--- config.mk ---
export PLATFORM = ihp-sg13g2
export DESIGN_NAME = dbus_arbiter
export DESIGN_NICKNAME = d
export VERILOG_FILES = /design/src/rtl/dbus_arbiter.sv
export SDC_FILE = /design/constraint.sdc
export NUM_CORES = 1
export LEC_CHECK = 0
export ABC_AREA = 0
export BUFFER_PORTS_ARGS = -buffer_cell sg13g2_buf_2
export CAP_MARGIN = 10
export CORE_MARGIN = 20
export CORE_UTILIZATION = 40
export DETAILED_ROUTE_END_ITERATION = 12
export PLACE_DENSITY_LB_ADDON = 0.25
export SLEW_MARGIN = 20
export SYNTH_ARGS = -nofsm -noshare
export SYNTH_HDL_FRONTEND = slang
export SYNTH_SLANG_ARGS = --single-unit
export TNS_END_PERCENT = 30
--- constraint.sdc ---
create_clock -name clk -period 1.1 [get_ports clk]
set_clock_uncertainty 0.05 [all_clocks]
set_input_delay 0.055 -clock clk [delete_from_list [all_inputs] [get_ports clk]]
set_output_delay 0.055 -clock clk [all_outputs]
set_load 0.01 [all_outputs]
--- src/rtl/dbus_arbiter.sv ---
// Three-way arbiter/sequencer for the shared data bus: CPU, FFT and crypto masters
// share one single-word memory port, with wait counters preventing accelerator starvation.
module dbus_arbiter #(
  parameter int AW       = 19,
  parameter int DW       = 19,
  parameter int MAX_WAIT = 8
) (
  input  logic          clk,
  input  logic          rst_n,
  input  logic          cpu_req_i,
  input  logic          cpu_write_i,
  input  logic [AW-1:0] cpu_addr_i,
  input  logic [DW-1:0] cpu_wdata_i,
  output logic          cpu_gnt_o,
  output logic          cpu_done_o,
  output logic [DW-1:0] cpu_rdata_o,
  input  logic          fft_req_i,
  input  logic          fft_write_i,
  input  logic [AW-1:0] fft_addr_i,
  input  logic [DW-1:0] fft_wdata_i,
  output logic          fft_gnt_o,
  output logic          fft_done_o,
  output logic [DW-1:0] fft_rdata_o,
  input  logic          cry_req_i,
  input  logic          cry_write_i,
  input  logic [AW-1:0] cry_addr_i,
  input  logic [DW-1:0] cry_wdata_i,
  output logic          cry_gnt_o,
  output logic          cry_done_o,
  output logic [DW-1:0] cry_rdata_o,
  output logic          mem_valid_o,
  output logic          mem_write_o,
  output logic [AW-1:0] mem_addr_o,
  output logic [DW-1:0] mem_wdata_o,
  input  logic          mem_ready_i,
  input  logic [DW-1:0] mem_rdata_i
);

  typedef enum logic {IDLE, BUSY} state_e;
  typedef enum logic [1:0] {OWN_CPU = 2'd0, OWN_FFT = 2'd1, OWN_CRY = 2'd2} owner_e;

  localparam logic [3:0] MaxW = 4'(MAX_WAIT);

  state_e               state_q, state_d;
  owner_e               owner_q, owner_d, win;
  logic                 mem_valid_q, mem_valid_d;
  logic                 mem_write_q, mem_write_d;
  logic [AW-1:0]        mem_addr_q, mem_addr_d;
  logic [DW-1:0]        mem_wdata_q, mem_wdata_d;
  logic [2:0]           gnt_q, gnt_d;
  logic [2:0]           done_q, done_d;
  logic [2:0][DW-1:0]   rdata_q, rdata_d;
  logic [3:0]           fft_cnt_q, fft_cnt_d, cry_cnt_q, cry_cnt_d;
  logic                 rr_cry_q, rr_cry_d;  // 0: fft has round-robin preference, 1: cry
  logic                 fft_hot, cry_hot, any_req;

  assign fft_hot = fft_req_i && (fft_cnt_q == MaxW);
  assign cry_hot = cry_req_i && (cry_cnt_q == MaxW);
  assign any_req = cpu_req_i || fft_req_i || cry_req_i;

  // Starved accelerators outrank the CPU; the CPU outranks ordinary accelerator traffic.
  always_comb begin
    win = OWN_CPU;
    if (fft_hot && cry_hot)          win = rr_cry_q ? OWN_CRY : OWN_FFT;
    else if (fft_hot)                win = OWN_FFT;
    else if (cry_hot)                win = OWN_CRY;
    else if (cpu_req_i)              win = OWN_CPU;
    else if (fft_req_i && cry_req_i) win = rr_cry_q ? OWN_CRY : OWN_FFT;
    else if (fft_req_i)              win = OWN_FFT;
    else if (cry_req_i)              win = OWN_CRY;
  end

  // NOTE: every variable driven here gets a default first, so no path can infer a latch.
  always_comb begin
    state_d     = state_q;
    owner_d     = owner_q;
    mem_valid_d = mem_valid_q;
    mem_write_d = mem_write_q;
    mem_addr_d  = mem_addr_q;
    mem_wdata_d = mem_wdata_q;
    gnt_d       = '0;
    done_d      = '0;
    rdata_d     = rdata_q;
    fft_cnt_d   = fft_cnt_q;
    cry_cnt_d   = cry_cnt_q;
    rr_cry_d    = rr_cry_q;
    unique case (state_q)
      IDLE: if (any_req) begin
        state_d     = BUSY;
        owner_d     = win;
        mem_valid_d = 1'b1;
        gnt_d[win]  = 1'b1;
        unique case (win)
          OWN_FFT: begin
            mem_write_d = fft_write_i;
            mem_addr_d  = fft_addr_i;
            mem_wdata_d = fft_wdata_i;
          end
          OWN_CRY: begin
            mem_write_d = cry_write_i;
            mem_addr_d  = cry_addr_i;
            mem_wdata_d = cry_wdata_i;
          end
          default: begin
            mem_write_d = cpu_write_i;
            mem_addr_d  = cpu_addr_i;
            mem_wdata_d = cpu_wdata_i;
          end
        endcase
        if (win == OWN_FFT)                     fft_cnt_d = '0;
        else if (fft_req_i && fft_cnt_q < MaxW) fft_cnt_d = fft_cnt_q + 4'd1;
        if (win == OWN_CRY)                     cry_cnt_d = '0;
        else if (cry_req_i && cry_cnt_q < MaxW) cry_cnt_d = cry_cnt_q + 4'd1;
        if (win != OWN_CPU) rr_cry_d = ~rr_cry_q;
      end
      BUSY: if (mem_ready_i) begin
        state_d         = IDLE;
        mem_valid_d     = 1'b0;
        done_d[owner_q] = 1'b1;
        if (!mem_write_q) rdata_d[owner_q] = mem_rdata_i;
      end
      default: state_d = IDLE;
    endcase
  end

  // NOTE: sequential state uses non-blocking assignments so all registers update together.
  always_ff @(posedge clk or negedge rst_n) begin
    if (!rst_n) begin
      state_q     <= IDLE;
      owner_q     <= OWN_CPU;
      mem_valid_q <= 1'b0;
      mem_write_q <= 1'b0;
      mem_addr_q  <= '0;
      mem_wdata_q <= '0;
      gnt_q       <= '0;
      done_q      <= '0;
      rdata_q     <= '0;
      fft_cnt_q   <= '0;
      cry_cnt_q   <= '0;
      rr_cry_q    <= 1'b0;
    end else begin
      state_q     <= state_d;
      owner_q     <= owner_d;
      mem_valid_q <= mem_valid_d;
      mem_write_q <= mem_write_d;
      mem_addr_q  <= mem_addr_d;
      mem_wdata_q <= mem_wdata_d;
      gnt_q       <= gnt_d;
      done_q      <= done_d;
      rdata_q     <= rdata_d;
      fft_cnt_q   <= fft_cnt_d;
      cry_cnt_q   <= cry_cnt_d;
      rr_cry_q    <= rr_cry_d;
    end
  end

  assign mem_valid_o = mem_valid_q;
  assign mem_write_o = mem_write_q;
  assign mem_addr_o  = mem_addr_q;
  assign mem_wdata_o = mem_wdata_q;
  assign cpu_gnt_o   = gnt_q[OWN_CPU];
  assign fft_gnt_o   = gnt_q[OWN_FFT];
  assign cry_gnt_o   = gnt_q[OWN_CRY];
  assign cpu_done_o  = done_q[OWN_CPU];
  assign fft_done_o  = done_q[OWN_FFT];
  assign cry_done_o  = done_q[OWN_CRY];
  assign cpu_rdata_o = rdata_q[OWN_CPU];
  assign fft_rdata_o = rdata_q[OWN_FFT];
  assign cry_rdata_o = rdata_q[OWN_CRY];

endmodule

Yosys cells after proc, flatten, opt, wreduce, memory -nomap -nowiden
Index checks and enable logic that the tools add are counted.
- bits of input ports: 142
- register bits: 115
- eq/ne operators: 6
- reduce and logical (&&, ||, !) cells: 19
- $lt $le $gt $ge: 6
- multiplexer cells: 32
- add/sub/neg operators: 2
- bitwise gates (word level): 3
- operators by type and width (kind ; number):
    one-hot mux 19 bit (2 select lines) ; 2
    bitwise mux 57 bit ; 1
    demux 19 bit (select 2 bit) ; 1
    2-to-1 mux 19 bit ; 1
    2-to-1 mux 2 bit ; 8
    2-to-1 mux 4 bit ; 4
    2-to-1 mux 3 bit ; 4
    AND reduction 3 bit ; 4
    adder 4 x 1 -> 4 bit, second input constant ; 2
    equality test 4 bit, second input constant ; 2
    logical AND 1 bit ; 8
    < comparator 4 bit, second input constant ; 2
    < comparator 2 x 3 -> 1 bit, second input constant ; 2
    2-to-1 mux 1 bit ; 6
    one-hot mux 1 bit (2 select lines) ; 3
    nonzero test 2 bit ; 3
    demux 1 bit (select 2 bit) ; 2
    greater-or-equal comparator 2 x 1 -> 1 bit, second input constant ; 2
    inequality test 2 bit, second input constant ; 2
    AND reduction 2 bit ; 2
    NOT 1 bit ; 3
    equality test 2 x 1 -> 1 bit, second input constant ; 1
    equality test 2 bit, second input constant ; 1
    logical OR 1 bit ; 2

Logic depth before layout (Yosys ltp)
Gate-level depths: netlist (run 1).
- depth in word-level cells: 13
- depth in mapped cells: 8
- depth with buffers taken out: 6

Least setup slack after synthesis (run 1)
No wires, ideal clock.
- path type: reg2reg
- from: register cry_cnt_q[0]
- to: register cry_cnt_q[3]
- clock period less this slack: 1.075 ns
- path slack: 0.025 ns
- data arrival time: 0.906 ns
- stages on the path, launching flop included: 9
- setup time: 0.119 ns
- path buffers: 3
- required time: 0.931 ns
- path through: dfrbpq_1 -> buf_4 -> nor2_2 -> nand3_1 -> a22oi_1 -> buf_2 -> buf_4 -> a21oi_1 -> a21o_1
- longest elaborated chain between the ends: 8
- elaborated cells on any way between the ends: 14
- classes of those cells: add/sub: 1; order compare: 1; eq/ne: 2; mux: 5; reduce/logical: 5
- RTL lines (element ; line ; RTL):
    from (decl) ; 53 ; logic [3:0] fft_cnt_q, fft_cnt_d, cry_cnt_q, cry_cnt_d;
    from (signal assigned) ; 152 ; cry_cnt_q <= cry_cnt_d;
    equality test 4 bit ; 58 ; assign cry_hot = cry_req_i && (cry_cnt_q == MaxW);
    logical AND 1 bit ; 58 ;
    2-to-1 mux 2 bit ; 66 ; else if (cry_hot) win = OWN_CRY;
    2-to-1 mux 2 bit ; 65 ; else if (fft_hot) win = OWN_FFT;
    2-to-1 mux 2 bit ; 64 ; if (fft_hot && cry_hot) win = rr_cry_q ? OWN_CRY : OWN_FFT;
    equality test 2 bit ; 112 ; if (win == OWN_CRY) cry_cnt_d = '0;
    nonzero test 2 bit (no line) ; -- ;
    AND reduction 3 bit (no line) ; -- ;
Parallel ways exist; a longest one is shown, timed or not. The select of a mux whose other input is x is not followed.
A chain may end at the register's enable or synchronous reset.

Worst setup path in the final report (run 1)
- from: register cry_cnt_q[3]
- to: register mem_wdata_q[7] (netlist: mem_wdata_o[7])
- longest elaborated chain between the ends: 7
- elaborated cells on any way between the ends: 9
- classes of those cells: eq/ne: 3; mux: 4; reduce/logical: 2
- RTL lines (element ; line ; RTL):
    equality test 4 bit * ; 58 ;
    logical AND 1 bit * ; 58 ;
    2-to-1 mux 2 bit ; 66 ;
    2-to-1 mux 2 bit ; 65 ;
    2-to-1 mux 2 bit * ; 64 ;
    equality test 2 bit or equality test 2 x 1 -> 1 bit (tied branches) ; 93 ; unique case (win)
    one-hot mux 19 bit (2 select lines) * ; 93 ;
    to (signal assigned) ; 147 ; mem_wdata_q <= mem_wdata_d;
    to (decl) ; 49 ; logic [DW-1:0] mem_wdata_q, mem_wdata_d;
Mark *: on every way between the ends. The rest lies on a longest branch, timed or not.

==> results of run 1 <==
-- final cells by class --
| class | count | area [um2] |
|---|---|---|
| timing repair buffer | 509 | 6300 |
| fill | 850 | 6210 |
| sequential | 115 | 5640 |
| multi-input combinational | 296 | 3520 |
| clock buffer | 49 | 1500 |
| clock inverter | 13 | 70.8 |
| inverter | 9 | 52.6 |
-- synth_stat cells --
library cell / number / area, um2
a21o_1: 4 / 50.8
a21oi_1: 3 / 27.2
a22oi_1: 42 / 456
and2_1: 2 / 18.1
and3_1: 2 / 25.4
buf_1: 19 / 138
buf_2: 13 / 118
buf_4: 6 / 87.1
buf_8: 3 / 70.8
dfrbpq_1: 115 / 5630
inv_1: 8 / 43.5
inv_2: 1 / 7.26
mux2_1: 57 / 1030
nand2_1: 6 / 43.5
nand2b_1: 25 / 227
nand3_1: 43 / 390
nand3b_1: 16 / 203
nand4_1: 42 / 457
nor2_1: 6 / 43.5
nor2_2: 2 / 21.8
nor2b_1: 29 / 263
nor3_1: 6 / 54.4
nor4_2: 2 / 43.5
o21ai_1: 2 / 18.1
or2_1: 1 / 9.07
xnor2_1: 4 / 58.1
xor2_1: 2 / 29.0
-- report_power, final --
part | switching [mW] | internal, mW
logic | 2.81 | 3.44
registers | 0.801 | 8.38
clock network | 1.68 | 4.33
-- through the flow --
step / setup TNS (ps) / worst slack, ps / util (%) / cells
6_report: -5220 / -237 / 73.3 / 991
3_5_place_dp: -5590 / -141 / 54.6 / 776
3_3_place_gp: -1780 / -74.1 / 54.6 / 776
5_1_grt: -8960 / -283 / 73.3 / 991
2_1_floorplan: 0 / 24.8 / - / 461
4_1_cts: -1470 / -67.7 / 72.5 / 985
-- kinds of logic (layout without fill, tap and decap cells) --
kind of cell | count (synthesis) | in the layout
flip-flops | 115 | 115
AND/OR/NAND/NOR | 182 | 182
multiplexers | 57 | 57
buffers and inverters | 50 | 580
XOR/XNOR | 6 | 6
AO/OA/AOI/OAI | 51 | 51
-- worst min-delay path by stage --
stage               depth (start not counted)                    to  slack, ps
detailed placement                          2     state_q$_DFF_PN0_        170
global placement                            2     state_q$_DFF_PN0_        170
finish                                      5  rr_cry_q$_DFFE_PN0P_         20
CTS                                         5  rr_cry_q$_DFFE_PN0P_          4
global route                                5  rr_cry_q$_DFFE_PN0P_         30
floorplan                                   1     state_q$_DFF_PN0_         90
-- metal layers --
layer | track usage (%) | vias up | share of wire (%)
Metal5 | 0 | - | 0.13
Metal4 | 0.616 | 14 | 6.7
Metal3 | 18.1 | 336 | 45
Metal2 | 27.0 | 2832 | 48
Metal1 | - | 2848 | -
-- state kept, by name, indices dropped and copies added (netlist names) --
signal and count:
mem_addr_o 19, mem_valid_o 1, mem_write_o 1, cry_rdata_o 19
mem_wdata_o 19, done_q 3, fft_cnt_q 4, state_q 1
gnt_q 3, cpu_rdata_o 19, fft_rdata_o 19, rr_cry_q 1
owner_q 2, cry_cnt_q 4
-- worst max-delay path: cells and delay by family, from the launching register on --
kind | cells | cell delay (ps)
flip-flops | 1 | 180
AND/OR/NAND/NOR | 4 | 550
buffers and inverters | 3 | 360
AO/OA/AOI/OAI | 1 | 60
-- timing repair --
action / CTS / global route
hold endpoints to repair: 101 / 0
setup endpoints to repair: 95 / 100
pin swaps: 42 / 31
gates cloned: 0 / 0
gates resized for setup: 33 / 26
hold buffers: 137 / 0
setup buffers: 10 / 6
==> metrics.md, run 1 <==
| Metric | Value |
|---|---|
| Outcome | `finished, violations left` |
| Failing checks | `max-fanout violations, negative setup slack` |
| Worst IR drop on VDD | `10.5 mV` |
| Mux contribution to synthesized area | `10.8%` |
| WL/cell | `33.3 um` |
| Max Clk Rate | `about 750 MHz` |
| Clock Tree Root | `buf_8` |
| Complex-gate fraction of the synthesized area | `just under 6%` |
| Clk slew on worst S/H paths | `20 ps` |
| WL Metal3 | `15,000 um` |
| FF-to-FF path depth | `8` |
| Worst Setup EP | `mem_wdata_o[7]$_DFFE_PN0P_` |
| Crit Path Class | `reg2reg` |
| Vias in the first global route | `6,355` |
| Min-Delay Path Class | `in2reg` |
| Crit-path max FO | `6` |
| Setup crit start | `cry_cnt_q[3]$_DFFE_PN0P_` |
| Critical Path Max Stage Delay | `200 ps` |
| Static Leak | `608 nW` |
| RR Endpoint | `mem_wdata_o[7]$_DFFE_PN0P_` |
| Pre-Repair DR Iteration Count | `5` |
| Antenna violations before repair | `0` |
| Max-Cap Viols | `0` |
| Simple-Gate Fraction of Synth Area | `between 10% and 20%` |
| Max-fanout violation count | `1` |
| Synth warn | `1` |
| Slew Limit Fails | `0` |
| #FFs+latches synth | `115` |
| CP required | `approximately 1300 ps` |
| Worst Setup Start Kind | `flop` |
| # IOs | `245` |
| Drt via density | `6.08` |
| XOR/XNOR share of the synthesized area | `less than 1%` |
| Fin. Hold Viols | `0` |
| Worst EP arrival | `around 1500 ps` |
| Gate count after technology mapping | `461` |
| CTS Buffer Depth | `3` |
| Final WL | `33,000 um` |
| WHS | `17.2 ps` |
| Row count | `40` |
| Most frequent cells in the layout | `buf_2, dlygate4sd3_1, dfrbpq_1` |
| Syn Nets | `about 600` |
| Minimum clock period | `between 1000 and 1500 ps` |
| Final nets | `1,122` |
| Reg-to-reg slack, setup | `-240 ps` |
| Rel. slew slack | `89.1%` |
| Synth unique cells | `27` |
| Tap Count | `0` |
| Chip width | `195 um` |
| Congestion Overflow GR | `0` |
| Syn_area_per_cell | `20.8 um2` |
| Largest net degree at the start of global routing | `17` |
| Slowest cell on crit path | `nand4_1` |
| Cell mode on critical path | `nand3_1` |
| Launching point of the worst reg2reg path | `cry_cnt_q[3]$_DFFE_PN0P_` |
| Tightest Pin Transition | `273 ps` |
| Die Area | `about 0.038 mm2` |
| Core area | `0.0233 mm2` |
| Port Buffers | `244` |
| Post-route antenna net violation count | `0` |
| Final worst path period share | `122%` |
| Final Cell Area | `0.0171 mm2` |
| Metal2 WL | `15,800 um` |
| Total CTS buffers | `49` |
| Mapped cell area | `0.00957 mm2` |
| Drc violations | `0` |
| Drt initial violations | `about 400` |
| CTS tree | `done` |
| Total power | `21.4 mW` |
| Commonest non-fill, non-tap cell in the layout | `buf_2` |
| DR WL Metal4 | `2220 um` |
| Vias | `6,030` |
| Unrepaired setup endpoints after global routing | `yes` |
| Antenna Cells | `0` |
| Register area share after synthesis | `58.9%` |
| CTS H-tree depth | `5` |
| Placer Congestion | `0.639` |
| Share of cells above drive strength 1 | `38.2%` |
| Final setup violation count | `49` |
| Die height | `approximately 190 um` |
| Placed Instance Area | `0.0127 mm2` |
| Largest family of logic cells by synthesized area | `simple AND/OR/NAND/NOR gates` |
| HPWL Detailed | `20,800 um` |
| Worst hold start | `cpu_req_i` |
| First-pass GRT wire length | `48,200 um` |
| CP cell instances | `and2_2, nand3_1, buf_1, o21ai_1, buf_4, buf_2, nand4_1, nand3_1` |
| CP endpoint kind | `flop` |
| Worst skew pair latency | `360 ps` |
| Total Routing Usage GR | `11.2%` |
| Final setup margin | `-237 ps` |
| CTS sink cnt | `around 120` |
| Area Growth Syn to Fin | `78.5%` |
| Initial core utilization | `41.1%` |
| PwrDens | `1260 mW/mm2` |
No activity file was read; power rests on OpenSTA's default activity.
==> run 2: changes to the inputs <==
Settings changed: CORE_ASPECT_RATIO set to 1.4.
==> run 2 against run 1 <==
The flow still finishes with violations (max-fanout violations, negative setup slack). Largest cell class unchanged. Critical path type unchanged. Worst setup slack better by 22 ps. Global-route usage is 0.72 points higher. Sequential share of layout area is 0.37 points higher. Via count is 1.4% higher. Die area is 0.46% higher. Cell area is 1.2% lower.
==> metrics.md, run 2 (synthesized netlist as in run 1, its figures left out) <==
| Metric | Value |
|---|---|
| Outcome | `finished, violations left (unchanged)` |
| Failing checks | `max-fanout violations, negative setup slack (unchanged)` |
| Die height | `223 um (was 195 um)` |
| Launching point of the worst reg2reg path | `cry_cnt_q[3]$_DFFE_PN0P_ (unchanged)` |
| Die Area | `0.0381 mm2 (was 0.0379 mm2)` |
| Slowest cell on crit path | `nand4_1 (unchanged)` |
| Core area | `0.0232 mm2 (was 0.0233 mm2)` |
| CP cell instances | `and2_1, nand3_1, buf_2, o21ai_1, buf_2, buf_2, nand4_1, nand3_1 (was and2_2, nand3_1, buf_1, o21ai_1, buf_4, buf_2, nand4_1, nand3_1)` |
| Worst IR drop on VDD | `15.3 mV (was 10.5 mV)` |
| Total Routing Usage GR | `11.9% (was 11.2%)` |
| Min-Delay Path Class | `in2reg (unchanged)` |
| Rel. slew slack | `90.4% (was 89.1%)` |
| Worst Setup Start Kind | `flop (unchanged)` |
| Vias in the first global route | `6,194 (was 6,355)` |
| Final nets | `1,112 (was 1,122)` |
| Initial core utilization | `41.3% (was 41.1%)` |
| Final setup violation count | `51 (was 49)` |
| First-pass GRT wire length | `49,400 um (was 48,200 um)` |
| Final WL | `33,500 um (was 33,000 um)` |
| Antenna Cells | `0 (unchanged)` |
| Worst EP arrival | `1500 ps (was 1510 ps)` |
| Crit-path max FO | `8 (was 6)` |
| Placed Instance Area | `0.0128 mm2 (was 0.0127 mm2)` |
| Unrepaired setup endpoints after global routing | `yes (unchanged)` |
| Crit Path Class | `reg2reg (unchanged)` |
| Share of cells above drive strength 1 | `38.0% (was 38.2%)` |
| Cell mode on critical path | `buf_2 (was nand3_1)` |
| # IOs | `245 (unchanged)` |
| Clock Tree Root | `buf_8 (unchanged)` |
| Tap Count | `0 (unchanged)` |
| Drc violations | `0 (unchanged)` |
| Tightest Pin Transition | `241 ps (was 273 ps)` |
| Drt initial violations | `344 (was 402)` |
| DR WL Metal4 | `2060 um (was 2220 um)` |
| WL Metal3 | `14,200 um (was 15,000 um)` |
| Worst skew pair latency | `360 ps (about the same)` |
| Congestion Overflow GR | `0 (unchanged)` |
| Critical Path Max Stage Delay | `210 ps (was 200 ps)` |
| Most frequent cells in the layout | `buf_2, dlygate4sd3_1, dfrbpq_1 (unchanged)` |
| Fin. Hold Viols | `0 (unchanged)` |
| Final Cell Area | `0.0169 mm2 (was 0.0171 mm2)` |
| CTS Buffer Depth | `3 (unchanged)` |
| Static Leak | `613 nW (was 608 nW)` |
| Vias | `6,115 (was 6,030)` |
| Final setup margin | `-215 ps (was -237 ps)` |
| Setup TNS | `-7280 ps (was -5220 ps)` |
| WL/cell | `34.1 um (was 33.3 um)` |
| Setup crit start | `cry_cnt_q[3]$_DFFE_PN0P_ (unchanged)` |
| Max-fanout violation count | `1 (unchanged)` |
| Post-route antenna net violation count | `0 (unchanged)` |
| Chip width | `171 um (was 195 um)` |
| Port Buffers | `244 (unchanged)` |
| Total CTS buffers | `49 (unchanged)` |
| PwrDens | `1260 mW/mm2 (about the same)` |
| CTS sink cnt | `115 (unchanged)` |
| CTS tree | `done (unchanged)` |
| Row count | `47 (was 40)` |
| Metal2 WL | `17,200 um (was 15,800 um)` |
| HPWL Detailed | `21,200 um (was 20,800 um)` |
| Antenna violations before repair | `0 (unchanged)` |
| Drt via density | `6.23 (was 6.08)` |
| Worst hold start | `cpu_req_i (unchanged)` |
| Minimum clock period | `1310 ps (was 1340 ps)` |
| CP required | `1280 ps (was 1270 ps)` |
| Largest net degree at the start of global routing | `17 (unchanged)` |
| Clk slew on worst S/H paths | `30 ps (was 20 ps)` |
| Commonest non-fill, non-tap cell in the layout | `buf_2 (unchanged)` |
| CP endpoint kind | `flop (unchanged)` |
| Max-Cap Viols | `0 (unchanged)` |
| Slew Limit Fails | `0 (unchanged)` |
| Pre-Repair DR Iteration Count | `4 (was 5)` |
| Placer Congestion | `0.648 (was 0.639)` |
| Final worst path period share | `120% (was 122%)` |
| Area Growth Syn to Fin | `76.4% (was 78.5%)` |
| CTS H-tree depth | `5 (unchanged)` |
| Max Clk Rate | `761 MHz (was 748 MHz)` |
==> run 2: where the power goes <==
part | internal, mW | total (mW) | switching [mW]
clock network | 4.34 | 6.06 | 1.73
registers | 8.38 | 9.15 | 0.777
logic | 3.26 | 6.08 | 2.82
==> run 2: area by class of cell <==
class | count | area (um2)
Timing Repair Buffer | 499 | 6100
Clock buffer | 49 | 1500
Sequential cell | 115 | 5640
Inverter | 9 | 52.6
Fill cell | 838 | 6310
Clock inverter | 13 | 70.8
Multi-Input combinational cell | 296 | 3530
==> run 2: repair_timing <==
item	4_1_cts	5_1_grt
setup endpoints to repair	79	100
gates resized for setup	22	11
setup buffers	8	1
hold endpoints to repair	101	0
hold buffers	138	0
pin swaps	48	7
==> run 2: worst paths after layout <==
path | endpoint | slack (ps) | cells after the start
worst max-delay path | mem_addr_o[8]$_DFFE_PN0P_ | -210 | 8
worst min-delay path | rr_cry_q$_DFFE_PN0P_ | 30 | 5
worst max register to register | mem_addr_o[8]$_DFFE_PN0P_ | -210 | 8
worst min register to register | done_q[2]$_DFF_PN0_ | 230 | 1
max in group asynchronous | cry_rdata_o[9]$_DFFE_PN0P_ | 280 | 4
min in group asynchronous | mem_valid_o$_DFFE_PN0P_ | 330 | 2
==> run 2: metal layers <==
metal	GRT usage, %	share of wire, %	vias up
Metal2	31.9	51	2977
Metal1	-	-	2814
Metal3	16.8	42	324
Metal4	0.785	6.2	0
Metal5	0	0	-
==> run 2: worst max-delay path: cells and delay by family (launching register included) <==
| family | cells | cell delay, ps |
|---|---|---|
| flops | 1 | 180 |
| compound gates | 1 | 60 |
| buf+inv | 3 | 370 |
| simple gates | 4 | 540 |
==> run 2: stage by stage <==
stage	total power, mW	std cells	hold WS (ps)	setup WS [ps]	utilization (%)
after floorplan	11.5	461	87.6	24.8	-
after global placement	14.3	772	168	-97.4	55.1
after detailed placement	14.5	772	186	-155	55.1
after CTS	21.0	980	9.95	-107	72.6
after global routing	22.1	981	53.7	-278	72.8
final	21.3	981	30.3	-215	72.8
==> run 3: changes to the inputs <==
Clock period 1.1 ns to 1.6 ns, I/O delays scaled along.
==> run 3 against run 2 <==
The run ends with max-fanout violations unresolved. Clock power decreased by 32%. Critical path depth fell by 1. Count of clock-buffer cells in the layout did not move. Combinational power down 41%. Worst setup slack improved by 340 ps. Non-clock buffer count down 40. Critical endpoint is now mem_addr_o[17]$_DFFE_PN0P_. Largest cell class is now flip-flops and latches.
==> metrics.md, run 3 (synthesized netlist as in run 1, its figures left out) <==
| Metric | Value |
|---|---|
| Area Growth Syn to Fin | `65.5% (was 76.4%)` |
| Max-fanout violation count | `1 (unchanged)` |
| Min-Delay Path Class | `in2reg (unchanged)` |
| Final Cell Area | `0.0158 mm2 (was 0.0169 mm2)` |
| Seq pwr share | `45.0% (was 43.0%)` |
| Final setup violation count | `0 (was 51)` |
| Pre-CTS WS | `188 ps (was -155 ps)` |
| RR Endpoint | `mem_addr_o[17]$_DFFE_PN0P_ (was mem_addr_o[8]$_DFFE_PN0P_)` |
| Fin. Hold Viols | `0 (unchanged)` |
| DR WL Metal4 | `2120 um (was 2060 um)` |
| Max-Cap Viols | `0 (unchanged)` |
| Core area | `0.0232 mm2 (unchanged)` |
| Initial core utilization | `41.3% (unchanged)` |
| Metal2 WL | `15,200 um (was 17,200 um)` |
| Tightest Pin Transition | `338 ps (was 241 ps)` |
| CP required | `1780 ps (was 1280 ps)` |
| Clock Tree Root | `buf_8 (unchanged)` |
| Pint | `10.6 mW (was 16.0 mW)` |
| Post-cts sizing count | `0 (was 22)` |
| CTS sink cnt | `115 (unchanged)` |
| Launching point of the worst reg2reg path | `cry_cnt_q[0]$_DFFE_PN0P_ (was cry_cnt_q[3]$_DFFE_PN0P_)` |
| Reg-to-reg slack, setup | `130 ps (was -210 ps)` |
| Sequential cell area | `0.00563 mm2 (was 0.00564 mm2)` |
| Die Area | `0.0381 mm2 (unchanged)` |
| Row count | `47 (unchanged)` |
| Total Routing Usage GR | `10.7% (was 11.9%)` |
| Port Buffers | `244 (unchanged)` |
| Finished Layout Cells | `941 (was 981)` |
| Vias | `5,814 (was 6,115)` |
| Outcome | `finished, violations left (unchanged)` |
| CTS Buffer Depth | `3 (unchanged)` |
| WL Metal3 | `13,400 um (was 14,200 um)` |
| Chip width | `171 um (unchanged)` |
| Tap Count | `0 (unchanged)` |
| Antenna violations before repair | `0 (unchanged)` |
| Switching Share | `24.5% (was 25.0%)` |
| Post-CTS setup buffers | `0 (was 8)` |
| Final nets | `1,072 (was 1,112)` |
| Commonest non-fill, non-tap cell in the layout | `buf_2 (unchanged)` |
| Congestion Overflow GR | `0 (unchanged)` |
| Worst EP arrival | `1650 ps (was 1500 ps)` |
| Placer Congestion | `0.649 (was 0.648)` |
| Clk slew on worst S/H paths | `20 ps (was 30 ps)` |
| Max Clk Rate | `680 MHz (was 761 MHz)` |
| # IOs | `245 (unchanged)` |
| Static Leak | `643 nW (was 613 nW)` |
| CP endpoint kind | `flop (unchanged)` |
| Dpl cells | `742 (was 772)` |
| Failing checks | `max-fanout violations (was max-fanout violations, negative setup slack)` |
| Crit Path Class | `reg2reg (unchanged)` |
| Minimum clock period | `1470 ps (was 1310 ps)` |
| Die height | `223 um (unchanged)` |
| WL/cell | `32.7 um (was 34.1 um)` |
| CTS H-tree depth | `5 (unchanged)` |
| Setup TNS | `0 ps (was -7280 ps)` |
| Rel. slew slack | `86.5% (was 90.4%)` |
| Drc violations | `0 (unchanged)` |
| Total CTS buffers | `49 (unchanged)` |
| Worst Setup EP | `mem_addr_o[17]$_DFFE_PN0P_ (was mem_addr_o[8]$_DFFE_PN0P_)` |
| Drt via density | `6.18 (was 6.23)` |
| Share of cells above drive strength 1 | `33.3% (was 38.0%)` |
| Slew Limit Fails | `0 (unchanged)` |
| Unrepaired setup endpoints after global routing | `no (was yes)` |
| Comb pwr share | `25.4% (was 28.6%)` |
| Largest net degree at the start of global routing | `17 (unchanged)` |
| Worst skew pair latency | `360 ps (about the same)` |
| FF-to-FF path depth | `7 (was 8)` |
| Final setup margin | `130 ps (was -215 ps)` |
| Post-route antenna net violation count | `0 (unchanged)` |
| Most frequent cells in the layout | `buf_2, dlygate4sd3_1, dfrbpq_1 (unchanged)` |
| Clock Power Share | `29.6% (was 28.5%)` |
| Placed Instance Area | `0.0120 mm2 (was 0.0128 mm2)` |
| Setup crit start | `cry_cnt_q[0]$_DFFE_PN0P_ (was cry_cnt_q[3]$_DFFE_PN0P_)` |
| CTS tree | `done (unchanged)` |
| Antenna Cells | `0 (unchanged)` |
| PwrDens | `884 mW/mm2 (was 1260 mW/mm2)` |
| Crit-path max FO | `8 (unchanged)` |
| NetSw | `3.44 mW (was 5.32 mW)` |
| Drt initial violations | `436 (was 344)` |
| HPWL Detailed | `20,600 um (was 21,200 um)` |
| Worst IR drop on VDD | `7.66 mV (was 15.3 mV)` |
| Final worst path period share | `91.9% (was 120%)` |
| Multi-input logic area | `0.00347 mm2 (was 0.00353 mm2)` |
| Final WL | `30,800 um (was 33,500 um)` |
| First-pass GRT wire length | `44,800 um (was 49,400 um)` |
| Vias in the first global route | `5,852 (was 6,194)` |
| Pre-Repair DR Iteration Count | `5 (was 4)` |
| Worst Setup Start Kind | `flop (unchanged)` |
| Fill count | `945 (was 838)` |
run 3: repair_timing:
item                                   in CTS  in global routing
endpoints found under the hold margin     101                  0
setup endpoints to repair                   0                  0
hold buffers                              137                  0
run 3: critical path: stages (launching register included):
cell	delay, ps
dfrbpq_1	230
nor2_2	100
nand3_1	150
a22oi_1	150
buf_1	210
buf_1	220
nand4_1	170
nand3_1	70
run 3: how the worst min path moves through the flow:
stage | end | depth (start not counted) | start
floorplan | state_q$_DFF_PN0_ | 1 | mem_ready_i
global placement | state_q$_DFF_PN0_ | 2 | mem_ready_i
detailed placement | state_q$_DFF_PN0_ | 2 | mem_ready_i
CTS | fft_cnt_q[0]$_DFFE_PN0P_ | 4 | fft_req_i
global route | fft_cnt_q[0]$_DFFE_PN0P_ | 4 | fft_req_i
finish | fft_cnt_q[0]$_DFFE_PN0P_ | 4 | fft_req_i
run 3: power groups by stage:
stage | registers (mW) | clock network [mW] | logic [mW]
final | 6.31 | 4.15 | 3.56
after global routing | 6.40 | 4.36 | 3.80
after CTS | 6.29 | 4.18 | 3.50
after detailed placement | 6.30 | 0 | 3.28
after global placement | 6.27 | 0 | 3.22
after floorplan | 6.40 | 0 | 1.50
run 3: layer usage:
| layer | vias to the layer above | global-route usage (%) | share of wire (%) |
|---|---|---|---|
| Metal5 | - | 0 | 0 |
| Metal4 | 2 | 1.09 | 6.9 |
| Metal3 | 325 | 15.8 | 44 |
| Metal2 | 2761 | 27.5 | 50 |
| Metal1 | 2726 | - | - |
run 3: per-stage QoR:
| stage | hold slack [ps] | util [%] | power (mW) |
|---|---|---|---|
| final | 16.8 | 68.3 | 14.0 |
| after global routing | 33.7 | 68.3 | 14.6 |
| after CTS | 0.679 | 68.3 | 14.0 |
| after detailed placement | 198 | 51.9 | 9.57 |
| after global placement | 190 | 51.9 | 9.48 |
| after floorplan | 113 | - | 7.91 |
run 3: layout make-up:
type                    count  share of cell area (%)
flip-flops and latches    115                    35.6
clock inverters            13                   0.447
multi-input cells         296                    21.9
repair buffers            459                    32.3
inverters                   9                   0.321
clock buffers              49                    9.49
